[config.mk]
export PLATFORM = asap7
export DESIGN_NAME = adc_rx_flat
export DESIGN_NICKNAME = d
export VERILOG_FILES = /design/src/rtl/adc_rx_pkg.sv /design/src/rtl/adc_rx_if.sv /design/src/rtl/adc_rx_clkgen.sv /design/src/rtl/adc_rx.sv /design/src/flat_wrapper.sv
export SDC_FILE = /design/constraint.sdc
export NUM_CORES = 1
export LEC_CHECK = 0
export ABC_AREA = 1
export BUFFER_PORTS_ARGS = -buffer_cell BUFx2_ASAP7_75t_R
export CAP_MARGIN = 20
export CORE_UTILIZATION = 53
export CORNER = TC
export CTS_CLUSTER_DIAMETER = 15
export DETAILED_ROUTE_END_ITERATION = 7
export PLACE_DENSITY = 0.74
export RECOVER_POWER = 50
export SLEW_MARGIN = 20
export SYNTH_ARGS = -nofsm -noshare
export SYNTH_HDL_FRONTEND = slang
export SYNTH_SLANG_ARGS = --single-unit
[constraint.sdc]
# times in ps, capacitances in fF
create_clock -name m_clk -period 300 [get_ports m_clk]
set_clock_uncertainty 15 [all_clocks]
set_input_delay 60 -clock m_clk [delete_from_list [all_inputs] [get_ports m_clk]]
set_output_delay 60 -clock m_clk [all_outputs]
set_load 0.5 [all_outputs]
[src/rtl/adc_rx_pkg.sv]
// Shared constants for the adc_rx ADC-path serial receiver.
package adc_rx_pkg;

    localparam int WORD_BITS   = 32;
    localparam int SAMPLE_BITS = 16;
    localparam int FRAME_BCLKS = 64;
    localparam int BIT_IDX_W   = $clog2(FRAME_BCLKS);

endpackage : adc_rx_pkg

[src/rtl/adc_rx_if.sv]
// Sample-pair valid/ready link from adc_rx (master) to the downstream DSP (slave).
interface adc_rx_if;

    logic [adc_rx_pkg::SAMPLE_BITS-1:0] left_data;
    logic [adc_rx_pkg::SAMPLE_BITS-1:0] right_data;
    logic                               out_valid;
    logic                               out_ready;

    modport master (
        output left_data,
        output right_data,
        output out_valid,
        input  out_ready
    );

    modport slave (
        input  left_data,
        input  right_data,
        input  out_valid,
        output out_ready
    );

endinterface : adc_rx_if

[src/rtl/adc_rx_clkgen.sv]
// Bit-clock / LR-clock generator for the codec master interface.
// fall_evt marks the m_clk edge that takes b_clk from 1 to 0; bit_idx is the
// frame position before that edge's increment.
module adc_rx_clkgen
    import adc_rx_pkg::*;
#(
    parameter int BCLK_DIV = 4
) (
    input  logic                 m_clk,
    input  logic                 reset,
    input  logic                 en,
    output logic                 b_clk,
    output logic                 adc_lr_clk,
    output logic                 fall_evt,
    output logic [BIT_IDX_W-1:0] bit_idx
);

    localparam int                DIV_W       = (BCLK_DIV > 2) ? $clog2(BCLK_DIV) : 1;
    localparam logic [DIV_W-1:0]  DIV_LAST    = DIV_W'(BCLK_DIV - 1);
    localparam logic [DIV_W-1:0]  DIV_HALF_M1 = DIV_W'(BCLK_DIV / 2 - 1);

    logic [DIV_W-1:0]     div_cnt_q, div_cnt_d;
    logic                 b_clk_q, b_clk_d;
    logic                 lr_q, lr_d;
    logic [BIT_IDX_W-1:0] bit_idx_q, bit_idx_d;

    // Next-state for divider, bit clock, frame position and LR clock.
    always_comb begin
        div_cnt_d = div_cnt_q;
        b_clk_d   = b_clk_q;
        lr_d      = lr_q;
        bit_idx_d = bit_idx_q;
        fall_evt  = 1'b0;
        if (!en) begin
            div_cnt_d = '0;
            b_clk_d   = 1'b0;
            lr_d      = 1'b0;
            bit_idx_d = '1;
        end else begin
            if (div_cnt_q == DIV_LAST) begin
                div_cnt_d = '0;
                b_clk_d   = 1'b1;
            end else begin
                div_cnt_d = div_cnt_q + 1'b1;
                if (div_cnt_q == DIV_HALF_M1) begin
                    b_clk_d  = 1'b0;
                    // Only a real 1->0 transition counts; the first half
                    // period after enable starts with b_clk already low.
                    fall_evt = b_clk_q;
                end
            end
            if (fall_evt) begin
                bit_idx_d = bit_idx_q + 1'b1;
                // Left half of the frame is indices 0..31.
                lr_d      = ~bit_idx_d[BIT_IDX_W-1];
            end
        end
    end

    // Clock-generator state registers.
    always_ff @(posedge m_clk) begin
        if (reset) begin
            div_cnt_q <= '0;
            b_clk_q   <= 1'b0;
            lr_q      <= 1'b0;
            bit_idx_q <= '1;
        end else begin
            div_cnt_q <= div_cnt_d;
            b_clk_q   <= b_clk_d;
            lr_q      <= lr_d;
            bit_idx_q <= bit_idx_d;
        end
    end

    assign b_clk      = b_clk_q;
    assign adc_lr_clk = lr_q;
    assign bit_idx    = bit_idx_q;

endmodule : adc_rx_clkgen

[src/rtl/adc_rx.sv]
// adc_rx: WM8731 ADC-path receiver, controller as audio-interface master.
// Generates b_clk/adc_lr_clk, deserializes one 32-bit word per LR frame and
// hands the left/right pair downstream through a one-deep buffer.
// Optional: define ADC_RX_OVERRUN_CNT_EN to add the saturating overrun_cnt output.
module adc_rx
    import adc_rx_pkg::*;
#(
    parameter int BCLK_DIV = 4
) (
    input  logic        m_clk,
    input  logic        reset,
    input  logic        en,
    input  logic        adcdat,
    output logic        b_clk,
    output logic        adc_lr_clk,
    adc_rx_if.master    dsp,
    output logic        overrun,
    input  logic        overrun_clr
`ifdef ADC_RX_OVERRUN_CNT_EN
    ,
    output logic [7:0]  overrun_cnt
`endif
);

    logic                   fall_evt;
    logic [BIT_IDX_W-1:0]   bit_idx;

    logic [WORD_BITS-1:0]   shift_q, shift_d;
    logic                   word_done_q, word_done_d;
    logic                   valid_q, valid_d;
    logic [SAMPLE_BITS-1:0] left_q, left_d;
    logic [SAMPLE_BITS-1:0] right_q, right_d;
    logic                   overrun_q, overrun_d;
    logic                   load, drop;

    adc_rx_clkgen #(
        .BCLK_DIV (BCLK_DIV)
    ) u_clkgen (
        .m_clk      (m_clk),
        .reset      (reset),
        .en         (en),
        .b_clk      (b_clk),
        .adc_lr_clk (adc_lr_clk),
        .fall_evt   (fall_evt),
        .bit_idx    (bit_idx)
    );

    // Capture: sample adcdat MSB-first on b_clk falls during the left half.
    // No synchronizer: adcdat changes on b_clk rise, half a bit period earlier.
    always_comb begin
        shift_d     = shift_q;
        word_done_d = 1'b0;
        if (!en) begin
            shift_d = '0;
        end else if (fall_evt && !bit_idx[BIT_IDX_W-1]) begin
            // Bit 31-k equals the bitwise inverse of k over five bits.
            shift_d[~bit_idx[BIT_IDX_W-2:0]] = adcdat;
            word_done_d = (bit_idx == BIT_IDX_W'(WORD_BITS - 1));
        end
    end

    // One-deep output buffer and sticky overrun flag.
    always_comb begin
        load      = word_done_q && (!valid_q || dsp.out_ready);
        drop      = word_done_q && valid_q && !dsp.out_ready;
        valid_d   = valid_q;
        left_d    = left_q;
        right_d   = right_q;
        overrun_d = overrun_q;
        if (load) begin
            valid_d = 1'b1;
            left_d  = shift_q[WORD_BITS-1:SAMPLE_BITS];
            right_d = shift_q[SAMPLE_BITS-1:0];
        end else if (dsp.out_ready) begin
            valid_d = 1'b0;
        end
        if (drop) begin
            overrun_d = 1'b1;
        end else if (overrun_clr) begin
            overrun_d = 1'b0;
        end
    end

    // Datapath and handshake registers.
    always_ff @(posedge m_clk) begin
        if (reset) begin
            shift_q     <= '0;
            word_done_q <= 1'b0;
            valid_q     <= 1'b0;
            left_q      <= '0;
            right_q     <= '0;
            overrun_q   <= 1'b0;
        end else begin
            shift_q     <= shift_d;
            word_done_q <= word_done_d;
            valid_q     <= valid_d;
            left_q      <= left_d;
            right_q     <= right_d;
            overrun_q   <= overrun_d;
        end
    end

    assign dsp.out_valid  = valid_q;
    assign dsp.left_data  = left_q;
    assign dsp.right_data = right_q;
    assign overrun        = overrun_q;

`ifdef ADC_RX_OVERRUN_CNT_EN
    logic [7:0] ovr_cnt_q, ovr_cnt_d;

    // Dropped-word counter; a clear coinciding with a drop leaves a count of one.
    always_comb begin
        ovr_cnt_d = ovr_cnt_q;
        if (overrun_clr) begin
            ovr_cnt_d = drop ? 8'd1 : 8'd0;
        end else if (drop && (ovr_cnt_q != 8'hFF)) begin
            ovr_cnt_d = ovr_cnt_q + 8'd1;
        end
    end

    // Dropped-word counter register.
    always_ff @(posedge m_clk) begin
        if (reset) begin
            ovr_cnt_q <= 8'd0;
        end else begin
            ovr_cnt_q <= ovr_cnt_d;
        end
    end

    assign overrun_cnt = ovr_cnt_q;
`endif

endmodule : adc_rx
[src/flat_wrapper.sv]
// flat-port wrapper written by rule: the top's interface ports become plain ports
module adc_rx_flat import adc_rx_pkg::*;
#(
    parameter int BCLK_DIV = 4
)
  (m_clk, reset, en, adcdat, b_clk, adc_lr_clk, overrun, overrun_clr, dsp_left_data, dsp_right_data, dsp_out_valid, dsp_out_ready);
  adc_rx_if dsp_i ();
  input  logic m_clk;
  input  logic reset;
  input  logic en;
  input  logic adcdat;
  output logic b_clk;
  output logic adc_lr_clk;
  output logic overrun;
  input  logic overrun_clr;
  output wire logic [$bits(dsp_i.left_data)-1:0] dsp_left_data;
  output wire logic [$bits(dsp_i.right_data)-1:0] dsp_right_data;
  output wire logic [$bits(dsp_i.out_valid)-1:0] dsp_out_valid;
  input wire logic [$bits(dsp_i.out_ready)-1:0] dsp_out_ready;
  assign dsp_left_data = dsp_i.left_data;
  assign dsp_right_data = dsp_i.right_data;
  assign dsp_out_valid = dsp_i.out_valid;
  assign dsp_i.out_ready = dsp_out_ready;
  adc_rx #(.BCLK_DIV(BCLK_DIV)) u_core (.m_clk(m_clk), .reset(reset), .en(en), .adcdat(adcdat), .b_clk(b_clk), .adc_lr_clk(adc_lr_clk), .dsp(dsp_i), .overrun(overrun), .overrun_clr(overrun_clr));
endmodule
[asap7_excerpts/config.mk]
# Excerpt of asap7/config.mk
# A value set with ?= is a default, which the design's own settings replace.
export DONT_USE_CELLS          = *x1p*_ASAP7* *xp*_ASAP7*
export DONT_USE_CELLS          += SDF* ICG*
export IO_PLACER_H             ?= M4
export IO_PLACER_V             ?= M5
export MIN_ROUTING_LAYER       ?= M2
export MIN_CLK_ROUTING_LAYER   ?= M4
export MAX_ROUTING_LAYER       ?= M7
[asap7_excerpts/tech.lef]
# Excerpt of asap7/lef/asap7_tech_1x_201209.lef
LAYER M1
  TYPE ROUTING ;
  DIRECTION VERTICAL ;
  PITCH 0.036 ;
  WIDTH 0.018 ;
END M1
LAYER M2
  TYPE ROUTING ;
  DIRECTION HORIZONTAL ;
  WIDTH 0.018 ;
  PITCH 0.045 0.036 ;
END M2
LAYER M3
  TYPE ROUTING ;
  DIRECTION VERTICAL ;
  PITCH 0.036 ;
  WIDTH 0.018 ;
END M3
LAYER M4
  TYPE ROUTING ;
  DIRECTION HORIZONTAL ;
  PITCH 0.048 ;
  WIDTH 0.024 ;
END M4
LAYER M5
  TYPE ROUTING ;
  DIRECTION VERTICAL ;
  PITCH 0.048 ;
  WIDTH 0.024 ;
END M5
LAYER M6
  TYPE ROUTING ;
  DIRECTION HORIZONTAL ;
  PITCH 0.064 ;
  WIDTH 0.032 ;
END M6
LAYER M7
  TYPE ROUTING ;
  DIRECTION VERTICAL ;
  PITCH 0.064 ;
  WIDTH 0.032 ;
  TYPE ROUTING ;
  DIRECTION VERTICAL ;
END M7
# Excerpt of asap7/lef/asap7sc7p5t_28_R_1x_220121a.lef
SITE asap7sc7p5t
  CLASS CORE ;
  SIZE 0.054 BY 0.270 ;
END asap7sc7p5t
[asap7_excerpts/setRC.tcl]
# Excerpt of asap7/setRC.tcl
# Resistance in kohm and capacitance in fF, per um of wire. Final timing uses extracted values instead.
set_layer_rc -layer M2 -resistance 4.62311E-02 -capacitance 1.84542E-01
set_layer_rc -layer M3 -resistance 3.63251E-02 -capacitance 1.53955E-01
set_layer_rc -layer M4 -resistance 2.03083E-02 -capacitance 1.89434E-01
set_layer_rc -layer M5 -resistance 1.93005E-02 -capacitance 1.71593E-01
set_layer_rc -layer M6 -resistance 1.18619E-02 -capacitance 1.76146E-01
set_layer_rc -layer M7 -resistance 1.25311E-02 -capacitance 1.47030E-01
set_wire_rc -signal -resistance 3.23151E-02 -capacitance 1.73323E-01
set_wire_rc -clock -resistance 5.13971E-02 -capacitance 1.44549E-01
[asap7_excerpts/cells.lib]
/* An excerpt, not the whole library; the values are those that the flow read. It holds, for a
   selection of cell families, the type with the most total area after synthesis. It also covers
   part of the worst setup path after synthesis. Some of that path's arcs have their delay table, in
   full. Further tables are examples, with their first few index points only. Units and nominal
   conditions, the same in each file, are given once. Other cells, attributes and tables are
   omitted. */
/* asap7/lib/NLDM/asap7sc7p5t_AO_RVT_TT_nldm_211120.lib.gz */
library (asap7sc7p5t_AO_RVT_TT_nldm_211120) {
  delay_model : table_lookup;
  capacitive_load_unit (1,ff);
  leakage_power_unit : "1pW";
  time_unit : "1ps";
  voltage_unit : "1V";
  nom_temperature : 25;
  nom_voltage : 0.7;
  operating_conditions (PVT_0P7V_25C) {
    process : 1;
    temperature : 25;
    voltage : 0.7;
  }
  cell (AOI211x1_ASAP7_75t_R) {
    area : 0.17496;
    leakage_power () {
      value : 89.8689;
    }
    pin (Y) {
      direction : output;
      function : "(!A1 * !B * !C) + (!A2 * !B * !C)";
    }
    pin (A1) {
      direction : input;
      capacitance : 0.821352;
    }
    pin (A2) {
      direction : input;
      capacitance : 0.905058;
    }
    pin (B) {
      direction : input;
      capacitance : 0.880672;
    }
    pin (C) {
      direction : input;
      capacitance : 0.96419;
    }
  }
}
/* asap7/lib/NLDM/asap7sc7p5t_INVBUF_RVT_TT_nldm_220122.lib.gz */
library (asap7sc7p5t_INVBUF_RVT_TT_nldm_211120) {
  lu_table_template (delay_template_7x7_x1) {
    variable_1 : input_net_transition;
    variable_2 : total_output_net_capacitance;
  }
  cell (INVx1_ASAP7_75t_R) {
    area : 0.04374;
    leakage_power () {
      value : 51.1588;
    }
    pin (Y) {
      direction : output;
      function : "!A";
    }
    pin (A) {
      direction : input;
      capacitance : 0.619928;
    }
  }
  cell (INVx2_ASAP7_75t_R) {
    area : 0.05832;
    pin (Y) {
      direction : output;
      function : "!A";
      timing () {
        related_pin : "A";
        timing_sense : negative_unate;
        timing_type : combinational;
        cell_rise (delay_template_7x7_x1) {
          index_1 ("5, 10, 20, 40, 80, 160, 320");
          index_2 ("1.44, 2.88, 5.76, 11.52, 23.04, 46.08, 92.16");
          values ( \
            "6.49347, 9.41474, 15.2047, 26.5584, 49.3146, 94.8683, 185.85", \
            "8.27935, 11.1874, 16.9408, 28.3718, 51.0889, 96.5722, 187.521", \
            "11.0707, 14.8192, 20.7805, 32.1129, 54.7735, 100.292, 191.147", \
            "14.8689, 20.0835, 27.8112, 39.6002, 62.1793, 107.58, 198.812", \
            "20.0249, 27.2426, 38.1003, 53.869, 77.4781, 122.866, 213.88", \
            "27.0267, 36.9854, 52.263, 74.0819, 105.708, 153.744, 243.782", \
            "36.7686, 50.5268, 71.2707, 101.886, 145.512, 209.626, 305.512" \
          );
        }
      }
    }
    pin (A) {
      direction : input;
      capacitance : 1.19281;
    }
  }
}
/* asap7/lib/NLDM/asap7sc7p5t_SEQ_RVT_TT_nldm_220123.lib */
library (asap7sc7p5t_SEQ_RVT_TT_nldm_220123) {
  lu_table_template (delay_template_7x7) {
    variable_1 : input_net_transition;
    variable_2 : total_output_net_capacitance;
  }
  power_lut_template (passive_power_template_7x1) {
    variable_1 : input_transition_time;
  }
  cell (DFFHQNx1_ASAP7_75t_R) {
    area : 0.2916;
    leakage_power () {
      value : 229.737;
    }
    pin (QN) {
      direction : output;
      function : "IQN";
      timing () {
        related_pin : "CLK";
        timing_sense : non_unate;
        timing_type : rising_edge;
        cell_rise (delay_template_7x7) {
          index_1 ("5, 10, 20, 40, 80, 160, 320");
          index_2 ("0.72, 1.44, 2.88, 5.76, 11.52, 23.04, 46.08");
          values ( \
            "46.8856, 51.7585, 59.6949, 73.0025, 96.6372, 142.289, 233.065", \
            "48.6113, 53.4897, 61.4278, 74.7336, 98.3684, 144.016, 234.801", \
            "51.8696, 56.7494, 64.6866, 77.9935, 101.628, 147.28, 238.056", \
            "57.2704, 62.1524, 70.0953, 83.3979, 107.046, 152.682, 243.462", \
            "64.7174, 69.5804, 77.5282, 90.8352, 114.478, 160.117, 250.894", \
            "74.8327, 79.7006, 87.6505, 100.964, 124.6, 170.263, 261.046", \
            "88.0252, 92.9301, 100.866, 114.184, 137.832, 183.475, 274.383" \
          );
        }
      }
    }
    pin (CLK) {
      direction : input;
      capacitance : 0.474736;
      internal_power () {
        when : "(!D * !QN)";
        fall_power (passive_power_template_7x1) {
          index_1 ("5, 10");
          values ( \
            "0.573837, 0.570405" \
          );
        }
      }
    }
    pin (D) {
      direction : input;
      capacitance : 0.558822;
    }
    ff (IQN,IQNN) {
      clocked_on : "CLK";
      next_state : "!D";
    }
  }
}
/* asap7/lib/NLDM/asap7sc7p5t_SIMPLE_RVT_TT_nldm_211120.lib.gz */
library (asap7sc7p5t_SIMPLE_RVT_TT_nldm_211120) {
  lu_table_template (delay_template_7x7_x1) {
    variable_1 : input_net_transition;
    variable_2 : total_output_net_capacitance;
  }
  power_lut_template (power_template_7x7_x1) {
    variable_1 : input_transition_time;
    variable_2 : total_output_net_capacitance;
  }
  cell (NAND3x1_ASAP7_75t_R) {
    area : 0.16038;
    leakage_power () {
      value : 116.986;
    }
    pin (Y) {
      direction : output;
      function : "(!A) + (!B) + (!C)";
      internal_power () {
        related_pin : "C";
        rise_power (power_template_7x7_x1) {
          index_1 ("5, 10");
          index_2 ("0.72, 1.44, 2.88");
          values ( \
            "0.497539, 0.49749, 0.497031", \
            "0.488128, 0.490475, 0.491423" \
          );
        }
      }
    }
    pin (A) {
      direction : input;
      capacitance : 1.29358;
    }
    pin (B) {
      direction : input;
      capacitance : 1.26033;
    }
    pin (C) {
      direction : input;
      capacitance : 1.208;
    }
  }
  cell (NOR2x1_ASAP7_75t_R) {
    area : 0.08748;
    leakage_power () {
      value : 82.0628;
    }
    pin (Y) {
      direction : output;
      function : "(!A * !B)";
      timing () {
        related_pin : "A";
        timing_sense : negative_unate;
        timing_type : combinational;
        cell_fall (delay_template_7x7_x1) {
          index_1 ("5, 10, 20, 40, 80, 160, 320");
          index_2 ("0.72, 1.44, 2.88, 5.76, 11.52, 23.04, 46.08");
          values ( \
            "8.83461, 11.2902, 16.0554, 25.5098, 44.2262, 81.657, 156.35", \
            "10.4794, 12.9493, 17.715, 27.2421, 45.9406, 83.2895, 157.99", \
            "13.661, 16.4268, 21.2972, 30.6636, 49.3392, 86.7716, 161.498", \
            "18.1092, 21.9899, 28.065, 37.7846, 56.781, 93.8669, 168.34", \
            "24.4864, 29.4085, 37.7984, 50.833, 71.2877, 108.57, 182.611", \
            "33.0952, 39.8485, 51.2644, 69.1063, 96.1583, 137.733, 211.773", \
            "45.3213, 54.3711, 69.6452, 93.8672, 130.264, 186.34, 269.013" \
          );
        }
      }
    }
    pin (A) {
      direction : input;
      capacitance : 1.00136;
    }
    pin (B) {
      direction : input;
      capacitance : 1.01718;
    }
  }
}
Cells and area after synthesis, for the excerpt's cell types
Cells by type: DFFHQNx1 (number 77, area 22.453 um^2); NAND3x1 (number 34, area 5.453 um^2); AOI211x1 (number 31, area 5.424 um^2); NOR2x1 (number 50, area 4.374 um^2); INVx1 (number 67, area 2.931 um^2); INVx2 (number 6, area 0.350 um^2); other types (23) (number 190, area 21.739 um^2); total (number 455, area 62.723 um^2).

Worst setup path after synthesis, arc by arc
No wires, ideal clock.

Path type: register to register. Launch clock arrival: 0.0 ps.

Arcs: DFFHQNx1 (arc CLK->QN, transitions rise->rise, slew at the input 0.0 ps, load 7.65 fF, cell delay 79.0 ps, arrival at the output 79.0 ps); NOR2x2 (arc A->Y, transitions rise->fall, slew at the input 76.5 ps, load 5.96 fF, cell delay 37.3 ps, arrival at the output 116.4 ps); INVx2 (arc A->Y, transitions fall->rise, slew at the input 40.1 ps, load 7.30 fF, cell delay 31.0 ps, arrival at the output 147.3 ps); NOR2x1 (arc A->Y, transitions rise->fall, slew at the input 39.3 ps, load 1.78 fF, cell delay 23.2 ps, arrival at the output 170.5 ps); AO21x1 (arc A2->Y, transitions fall->fall, slew at the input 24.1 ps, load 0.96 fF, cell delay 25.4 ps, arrival at the output 195.9 ps); AOI21x1 (arc A2->Y, transitions fall->rise, slew at the input 11.6 ps, load 0.56 fF, cell delay 11.4 ps, arrival at the output 207.3 ps).

Data arrival time: 207.3 ps. Data required time: 263.7 ps. Setup slack: 56.5 ps.

==> results_dict.tcl <==
set metrics [dict create \
    run_status "finished, final reports clean" \
    rsz0062_at_grt "no" \
    die_w_um 12.9 \
    slew_violations 0 \
    fin_ws_ps 25.2 \
    p_per_area_nw_per_um2 8650 \
    fin_crit_sh_pct 91.6 \
    clock_sinks 77 \
    numCtsBuffers 9 \
    slew_headroom_pct 39.6 \
    placedCellCount 560 \
    p_leak_nw 59.3 \
    overflow 0 \
    areaGrowthSynthToFinish_pct 8.23 \
    final_common_cell "DFFHQNx1" \
    std_cell_rows 39 \
    reg2reg_depth 6 \
    nets 500 \
    netlist.area_leader.share_pct 35.8 \
    drive_gt1_share_pct 21.9 \
    fp.dieH_um 12.9 \
    fillerInstances 609 \
    crit_type "in -> reg" \
    cts_setup_buffers 0 \
    grt_pass1_wl_um 1660 \
    hp-class "in -> reg" \
    core-area_um2 114 \
    fin_setup_tns_ps 0 \
    start_kind "primary input" \
    antenna_cells 0 \
    cts_tree "built" \
    ys_ff_latch 77 \
    routed-via-count 3691 \
    ios 42 \
    dr.pass1.iters 3 \
    start_util_pct 55.2 \
    cts_root_buf "BUFx4" \
    crit_path_end_kind "flop" \
    syn_nets 461 \
    wl_m2_um 418 \
    yosysSeqAreaShare_pct 35.8 \
    ys_types 29 \
    grt_pass1_vias 3590 \
    synth_top_area_cell "DFFHQNx1" \
    routed_wl_um 993 \
    cp_max_fo 16 \
    setup_viol 0 \
    antenna_left 0 \
    async_flop_share_pct 0 \
    yosysWarnings 1 \
    final_cell_mix "77 x DFFHQNx1, 68 x INVx1, 50 x NOR2x1" \
    grt_max_degree 33 \
    wire_per_inst_um 1.72 \
    synth.top_cells.by_area "DFFHQNx1 36%, NAND3x1 8.7%, AOI211x1 8.6%, AOI21x1 7.4%, NOR2x1 7.0%" \
    cts.clk_slew.worst_paths_ps 24 \
    drc 0 \
    pre_cts_ws_ps 35.6 \
    clk_latency_ps 63 \
    synth_top_flop_cell "DFFHQNx1" \
    die-area_um2 166 \
    final_cells 576 \
    fmax_mhz 3640 \
    io_buffers 41 \
    postSynthAreaPerCell_um2 0.138 \
    viasPerCell 6.41 \
    critPathArrivalTime_ps 310 \
    worst_pin_slew_ps 193 \
    hold_viol 0 \
    post-dp-hpwl_um 730 \
    gp_congestion 0.525 \
    cp.required_ps 335 \
    ir_drop_mv 4.31 \
    maxCapViolations 0 \
    netlist_instances 455 \
    grt_use_total_pct 7.78 \
    period_needed_ps 275 \
    worstHoldPathCells 2 \
    clk_path_buf_depth 2 \
    netlist_area_um2 62.7 \
    h-tree-depth 3 \
    routed-wl-m4_um 53 \
    wl_m3_um 494 \
    dr.first_iter.drc_count 82 \
]
-- registers in the layout, indices dropped and copies added (netlist names) --
register / flops
u_core.shift_q: 32
u_core.dsp.left_data: 16
u_core.dsp.right_data: 16
u_core.u_clkgen.bit_idx: 6
u_core.u_clkgen.div_cnt_q: 2
u_core.dsp.out_valid: 1
u_core.overrun: 1
u_core.u_clkgen.adc_lr_clk: 1
u_core.u_clkgen.b_clk: 1
u_core.word_done_q: 1
-- metrics by stage --
step	hold WS [ps]	util [%]	area, um^2	power (mW)
2_1_floorplan	41.1	-	62.7	0.335
3_3_place_gp	43.2	57.7	65.6	0.337
3_5_place_dp	42.9	57.7	65.6	0.337
4_1_cts	3.76	59.8	68.1	0.590
5_1_grt	2.16	59.7	67.9	0.599
6_report	5.31	59.7	67.9	0.587
-- cell usage after synthesis (15+ instances only) --
| master | n |
|---|---|
| OAI21x1 | 23 |
| NAND3x1 | 34 |
| AOI211x1 | 31 |
| AOI21x1 | 40 |
| AND3x1 | 15 |
| NAND2x1 | 30 |
| DFFHQNx1 | 77 |
| INVx1 | 67 |
| NOR2x1 | 50 |
| AO21x1 | 17 |
-- logic make-up after synthesis --
kind of cell | count (synthesis) | share of synthesized area, %
AO/OA/AOI/OAI | 116 | 23.6
flip-flops | 77 | 35.8
AND/OR/NAND/NOR | 151 | 28.0
buffers and inverters | 111 | 12.7
-- power breakdown --
| group | total, mW | leakage (nW) | internal [mW] | switching (mW) |
|---|---|---|---|---|
| clock network | 0.263 | 3.33 | 0.157 | 0.106 |
| logic | 0.0207 | 39.1 | 0.00482 | 0.0158 |
| registers | 0.303 | 16.8 | 0.302 | 0.000930 |
| total | 0.587 | 59.3 | 0.464 | 0.123 |
-- worst max-delay path, stage by stage --
cell and delay [ps]:
BUFx2 13, BUFx2 23, INVx3 13, AND2x4 25, INVx1 81, BUFx6f 53
AOI21x1 15, NAND2x1 12
-- what timing repair did --
action	CTS	global route
hold endpoints to repair	1	0
resized for setup	0	0
hold buffers	1	0
-- per-layer routing --
layer / up-vias / global-route usage [%] / share of wire, %
M7: - / 0 / 0
M6: 0 / 0 / 0
M5: 0 / 2.72 / 2.7
M4: 39 / 2.20 / 5.3
M3: 105 / 15.7 / 50
M2: 2012 / 17.3 / 42
M1: 1535 / - / -
-- worst paths after layout --
kind	startpoint	end	slack [ps]
hold / removal	en	u_core.u_clkgen.div_cnt_q[0]	5
setup reg to reg	u_core.u_clkgen.div_cnt_q[0]	u_core.shift_q[8]	30
hold reg to reg	u_core.dsp.left_data[11]	u_core.dsp.left_data[11]	43
setup / recovery	reset	u_core.u_clkgen.bit_idx[5]	25
-- final cells by class --
type                    instances  area (um^2)  area share [%]
clock buffers                  15         2.39            3.52
repair buffers                 57         4.53            6.68
well taps                      78         2.27            3.35
flip-flops and latches         77         22.5            33.1
inverters                      82         3.97            5.84
multi-input cells             267         32.3            47.5
No activity file was read; power rests on OpenSTA's default activity.
